**src/rtl/mac_acc_stage.sv**
```systemverilog
// Accumulate stage behind the 8x8 multiplier: sums a window of 16-bit products
// into a saturating accumulator and hands the sum and an 8-bit requantised value downstream.
module mac_acc_stage #(
    parameter int ACC_W = 24,
    parameter int CNT_W = 8
) (
    input  logic             clk,
    input  logic             rst,
    input  logic             in_valid,
    output logic             in_ready,
    input  logic [15:0]      in_prod,
    input  logic             in_last,
    input  logic [3:0]       shift,
    output logic             out_valid,
    input  logic             out_ready,
    output logic [ACC_W-1:0] out_sum,
    output logic [7:0]       out_q,
    output logic [CNT_W-1:0] out_cnt,
    output logic             out_ovf
);

    // Handshakes: a beat or result moves on a rising edge where valid && ready are both high;
    // in_ready depends only on registers, and a producer must hold a beat until it is taken.
    typedef enum logic {ST_ACC, ST_DONE} state_t;

    state_t           r_state;
    state_t           w_state_nxt;

    logic [15:0]      r_p_q;
    logic             r_p_last;
    logic             r_p_v;
    logic [ACC_W-1:0] r_acc;
    logic [CNT_W-1:0] r_cnt;
    logic             r_ovf;

    logic             r_out_valid;
    logic [ACC_W-1:0] r_out_sum;
    logic [7:0]       r_out_q;
    logic [CNT_W-1:0] r_out_cnt;
    logic             r_out_ovf;

    logic             w_in_ready;
    logic             w_accept;
    logic             w_accum;
    logic             w_close;
    logic             w_release;
    logic [ACC_W:0]   w_sum_ext;
    logic             w_carry;
    logic [ACC_W-1:0] w_acc_sat;
    logic             w_ovf_nxt;
    logic [CNT_W-1:0] w_cnt_inc;
    logic [ACC_W-1:0] w_shifted;
    logic [7:0]       w_q;

    assign w_in_ready = (r_state == ST_ACC) && !(r_p_v && r_p_last);
    assign w_accept   = in_valid && w_in_ready;
    assign w_accum    = (r_state == ST_ACC) && r_p_v;
    assign w_close    = w_accum && r_p_last;
    assign w_release  = (r_state == ST_DONE) && out_ready;

    // One extra bit on the adder exposes the carry that triggers saturation.
    assign w_sum_ext  = {1'b0, r_acc} + {{(ACC_W - 15){1'b0}}, r_p_q};
    assign w_carry    = w_sum_ext[ACC_W];
    assign w_acc_sat  = w_carry ? {ACC_W{1'b1}} : w_sum_ext[ACC_W-1:0];
    assign w_ovf_nxt  = r_ovf | w_carry;
    assign w_cnt_inc  = (&r_cnt) ? r_cnt : r_cnt + CNT_W'(1);
    assign w_shifted  = w_acc_sat >> shift;
    assign w_q        = (|w_shifted[ACC_W-1:8]) ? 8'hFF : w_shifted[7:0];

    always_comb begin
        w_state_nxt = r_state;
        case (r_state)
            ST_ACC:  if (w_close)   w_state_nxt = ST_DONE;
            ST_DONE: if (w_release) w_state_nxt = ST_ACC;
            default: w_state_nxt = ST_ACC;
        endcase
    end

    always_ff @(posedge clk or posedge rst) begin
        if (rst) begin
            r_state <= ST_ACC;
        end else begin
            r_state <= w_state_nxt;
        end
    end

    always_ff @(posedge clk or posedge rst) begin
        if (rst) begin
            r_p_q    <= '0;
            r_p_last <= 1'b0;
            r_p_v    <= 1'b0;
        end else begin
            r_p_v <= w_accept;
            if (w_accept) begin
                r_p_q    <= in_prod;
                r_p_last <= in_last;
            end
        end
    end

    always_ff @(posedge clk or posedge rst) begin
        if (rst) begin
            r_acc <= '0;
            r_cnt <= '0;
            r_ovf <= 1'b0;
        end else if (w_accum) begin
            r_acc <= w_acc_sat;
            r_cnt <= w_cnt_inc;
            r_ovf <= w_ovf_nxt;
        end else if (w_release) begin
            r_acc <= '0;
            r_cnt <= '0;
            r_ovf <= 1'b0;
        end
    end

    // Result registers load only on DONE entry, so they hold through the handshake and after it.
    always_ff @(posedge clk or posedge rst) begin
        if (rst) begin
            r_out_valid <= 1'b0;
            r_out_sum   <= '0;
            r_out_q     <= '0;
            r_out_cnt   <= '0;
            r_out_ovf   <= 1'b0;
        end else if (w_close) begin
            r_out_valid <= 1'b1;
            r_out_sum   <= w_acc_sat;
            r_out_q     <= w_q;
            r_out_cnt   <= w_cnt_inc;
            r_out_ovf   <= w_ovf_nxt;
        end else if (w_release) begin
            r_out_valid <= 1'b0;
        end
    end

    assign in_ready  = w_in_ready;
    assign out_valid = r_out_valid;
    assign out_sum   = r_out_sum;
    assign out_q     = r_out_q;
    assign out_cnt   = r_out_cnt;
    assign out_ovf   = r_out_ovf;

endmodule
```
**config.mk**
```make
export PLATFORM = asap7
export DESIGN_NAME = mac_acc_stage
export DESIGN_NICKNAME = d
export VERILOG_FILES = /design/src/rtl/mac_acc_stage.sv
export SDC_FILE = /design/constraint.sdc
export NUM_CORES = 1
export LEC_CHECK = 0
export ABC_AREA = 1
export ABC_CLOCK_PERIOD_IN_PS = 810
export BUFFER_PORTS_ARGS = -buffer_cell BUFx4_ASAP7_75t_R
export CAP_MARGIN = 30
export CORE_UTILIZATION = 50
export CORNER = BC
export DETAILED_ROUTE_END_ITERATION = 10
export GPL_ROUTABILITY_DRIVEN = 0
export PLACE_DENSITY = 0.76
export SLEW_MARGIN = 25
export SYNTH_ARGS = -nofsm -noshare
export SYNTH_HDL_FRONTEND = slang
export SYNTH_SLANG_ARGS = --single-unit
```
**constraint.sdc**
```tcl
# times in ps, capacitances in fF
create_clock -name clk -period 810 [get_ports clk]
set_clock_uncertainty 5 [all_clocks]
set_input_delay 121.5 -clock clk [delete_from_list [all_inputs] [get_ports clk]]
set_output_delay 121.5 -clock clk [all_outputs]
set_load 5 [all_outputs]
```
-- Word-level counts from Yosys, hierarchy flattened
Cells that the tools add are included.
- bits in registers: 94
- latch bits: 0
- bits in writable memories: 0
- ROM bits: 0
- word-level logic and storage cells: 41
- memories: 0
- add/subtract/negate cells: 2
- multipliers: 0
- divide/modulo/power cells: 0
- order comparisons: 0
- eq/ne operators: 0
- shifts and indexed selects: 1
- mux-type cells: 13
- bitwise logic cells: 2
- reductions and logical operators: 11
- operator list (operator ; count):
    2-to-1 mux 24 bit ; 3
    2-to-1 mux 8 bit ; 4
    adder 24 x 16 -> 25 bit ; 1
    right shift 24 x 4 -> 24 bit ; 1
    OR reduction 16 bit ; 1
    adder 8 x 1 -> 8 bit, second input constant ; 1
    AND reduction 8 bit ; 1
    logical AND 1 bit ; 6
    2-to-1 mux 1 bit ; 5
    nonzero test 2 bit ; 2
    case mux 1 bit (2 select lines) ; 1
    logical NOT 1 bit ; 1
    NOT 1 bit ; 1
    bitwise OR 1 bit ; 1

-- Logic depth before layout (Yosys ltp)
- word-level depth: 5
- gate-level depth with buffers: 20
- mapped depth without buffers: 20

-- Worst setup path after synthesis
OpenSTA, ideal clock, no wires.
- path kind: reg-to-reg
- start point: register r_p_q[0]
- end point: register r_out_q[0] (netlist: out_q[0])
- setup time: 15.4 ps
- data arrival time: 354.3 ps
- required time: 789.6 ps
- setup slack: 435.3 ps
- cell stages (with the launch flop): 21
- path buffers: 1
- path through: DFFASRHQNx1 > NOR2x1 > INVx1 > FAx1 > INVx1 > NOR2x1 > OAI21x1 > OAI21x1 > NAND2x2 > AOI21x1 > BUFx12f > AOI21x1 > AOI21x1 > OAI21x1 > AOI21x1 > NOR2x2 > NAND2x1 > NOR2x1 > NAND2x1 > AOI21x1 > AOI21x1
- cells in the longest elaborated chain, start to end: 5
- RTL lines (item ; line ; source):
    start, declared ; 29 ; logic [15:0] r_p_q;
    start signal, assigned ; 95 ; r_p_q <= in_prod;
    adder 24 x 16 -> 25 bit * ; 62 ; assign w_sum_ext = {1'b0, r_acc} + {{(ACC_W - 15){1'b0}}, r_p_q};
    2-to-1 mux 24 bit * ; 64 ; assign w_acc_sat = w_carry ? {ACC_W{1'b1}} : w_sum_ext[ACC_W-1:0];
    right shift 24 x 4 -> 24 bit * ; 67 ; assign w_shifted = w_acc_sat >> shift;
    OR reduction 16 bit ; 68 ; assign w_q = (|w_shifted[ACC_W-1:8]) ? 8'hFF : w_shifted[7:0];
    2-to-1 mux 8 bit * ; 68 ;
    end signal, assigned ; 128 ; r_out_q <= w_q;
    end, declared ; 38 ; logic [7:0] r_out_q;
Every way passes the cells marked *; elsewhere a longest branch is shown, timed or not.
A chain may end at the register's enable or synchronous reset.

-- Worst setup path in the final report
- start point: register r_p_q[0]
- end point: register r_out_q[3] (netlist: out_q[3])
Same word-level chain as after synthesis.

==> out/qor.yml <==
clock-sinks: 94
clockRootBuffer: "BUFx4"
ys_async_sr_fraction: 1.00
synth_warnings: 1
path_buf_inv: 3
crit_slowest_cell: "DFFASRHQNx1"
synthTopCellsByArea: "DFFASRHQNx1, NOR2x1, AOI21x1"
power.density_nw_per_um2: 10600
cp-start-kind: "flip-flop"
stdcell_count: 1138
fin_tns_setup_ps: 0
crit_family: "compound AO/OA/AOI/OAI gates"
status: "finished, final reports clean"
grt-ovfl-total: 0
wl_per_cell_microns: 1.95
cts_buffer_depth: 2
netlist_top_cells_count: "INVx1, NOR2x1, DFFASRHQNx1, AOI21x1"
worstSetupEndpointType: "flip-flop"
period_needed_ps: 415
die_area_sq_um: 285
first_global_vias: 7272
clk_latency_ps: 51
grt_start_max_net_pins: 46
cts-buffers-inserted: 9
worstMarginPinSlew_ps: 192
setup_viol: 0
viasPerCell: 6.84
finalNetCount: 1051
synth_cells: 888
antenna_cells: 0
wirelength_mm: 2.22
slew_viol_final: 0
drv_cap: 0
fp.coreArea_sq_um: 217
pin_count: 68
hp-class: "reg2reg"
start_util: 0.512
cts_post_setup_buffers_inserted: 0
cts_resized: 0
grtUsageTotal: 0.0977
rsz0062_at_grt: "false"
drcViolationCount: 0
dp_cells: 1122
dp.final_hpwl_mm: 1.76
clk_pin_slew_ps: 24
fmax_mhz: 2410
synth_area_leader_cell: "DFFASRHQNx1"
syn2layout_area_growth_pct: 11.4
netlist.area_leader.share: 0.321
slew_headroom: 0.400
drt_pass1_iterations: 4
worstPathCellList: "NOR2x1 -> INVx1 -> FAx1 -> INVx1 -> NOR2x1 -> OAI21x1 -> OAI21x1 -> NAND2x2 -> AOI21x1 -> BUFx6f -> AOI21x1 -> NAND2x1 -> AOI21x1 -> OAI21x1 -> OAI21x1 -> NAND2x1 -> NOR2x1 -> NAND2x1 -> AOI21x1 -> AOI21x1"
synth-main-ff-cell: "DFFASRHQNx1"
syn_area_per_cell_sq_um: 0.125
vdd_drop_max_mv: 2.27
holdBufCountCts: 0
yosys.cell_types.count: 42
ant_nets: 0
p_leak_nw: 65.4
crit_top_cell: "AOI21x1"
portBuffers: 67
die_x_microns: 16.9
first_iter_violations: 195
grt_first_pass_wirelength_mm: 3.61
arrival_ps: 448
hold_violations: 0
fin_crit_sh: 0.512
drive_gt1_frac: 0.188
critPathRequiredTime_ps: 843
dieHeight_microns: 16.9
vias: 7782
seq_area_frac_synth: 0.321
worst-path-max-fanout: 9
synth.cell_area_sq_um: 111
post-synth-top-count-cell: "INVx1"
cts_max_level: 3
ys_ff_latch: 94
path_class: "reg2reg"
max_stage_delay_ps: 54
num_rows: 54
cts_tree: "built"
-- area by class of cell --
type	count	area [sq um]
Tie cell	94	4.11
Fill cell	1206	93.0
Clock inverter	6	1.04
Clock buffer	10	0.991
Inverter	154	6.87
Multi-Input combinational cell	601	64.3
Sequential cell	94	35.6
Tap cell	108	3.15
Timing Repair Buffer	71	7.48
-- sequential cells by signal, summed over array words and instances, names as in the netlist, 8 cells and up --
signal	cells
r_cnt	8
out_sum	24
r_acc	24
out_q	8
r_p_q	16
out_cnt	8
-- final timing paths --
kind	from	endpoint	slack, ps	depth (start not counted)
worst max-delay path	r_p_q[0]$_DFFE_PP0P_	out_q[3]$_DFFE_PP0P_	395	20
worst min-delay path	r_ovf$_DFFE_PP0P_	r_ovf$_DFFE_PP0P_	36	1
worst max register to register	r_p_q[0]$_DFFE_PP0P_	out_q[3]$_DFFE_PP0P_	395	20
worst min register to register	r_ovf$_DFFE_PP0P_	r_ovf$_DFFE_PP0P_	36	1
max in group asynchronous	rst	r_acc[9]$_DFFE_PP0P_	598	4
min in group asynchronous	rst	out_sum[13]$_DFFE_PP0P_	85	2
-- placed cells by master (no fill, tap or decap), types with 3 or more instances in the layout --
master,count
OAI22x1,6
BUFx4,76
AND2x2,22
XOR2x2,28
NAND3x1,8
DFFASRHQNx1,94
NOR2x1,122
NOR3x1,4
AOI21x1,84
OA21x2,11
AO21x1,71
NAND2x1,78
INVx2,7
AO32x1,26
OA221x2,4
AND3x1,19
XNOR2x2,9
NAND2x2,6
OAI21x1,78
NOR2x2,9
TIEHIx1,94
INVx1,146
OA211x2,3
-- per-stage QoR --
stage                util  hold WS, ps  power [mW]  setup slack (ps)  instance area [sq um]
floorplan               -         31.9        1.08               435                    115
global placement    0.559         32.7        1.20               379                    121
detailed placement  0.561         35.0        1.20               376                    121
CTS                 0.571         35.3        1.31               396                    124
global route        0.571         36.2        1.36               382                    124
finish              0.571         36.4        1.31               395                    124
-- logic make-up after synthesis --
logic type,synth area share
simple gates,0.234
compound gates,0.287
buf+inv,0.0992
flops,0.321
xor+xnor,0.0551
fa+ha+maj,0.00302
other cells,0.000394
-- metal layers --
metal | wire length (microns) | track usage | vias up
M1 | - | - | 3047
M2 | 855 | 0.237 | 4262
M3 | 1120 | 0.199 | 422
M4 | 193 | 0.0208 | 51
M5 | 42 | 0.0183 | 0
M6 | 0 | 0 | 0
M7 | 0 | 0 | -
-- where the power goes --
group          internal [mW]  switching, mW  leakage [nW]
logic                  0.357          0.529          53.9
clock network         0.0352         0.0705          1.26
registers              0.235         0.0786          10.3
Power figures use the tool's default switching activity.
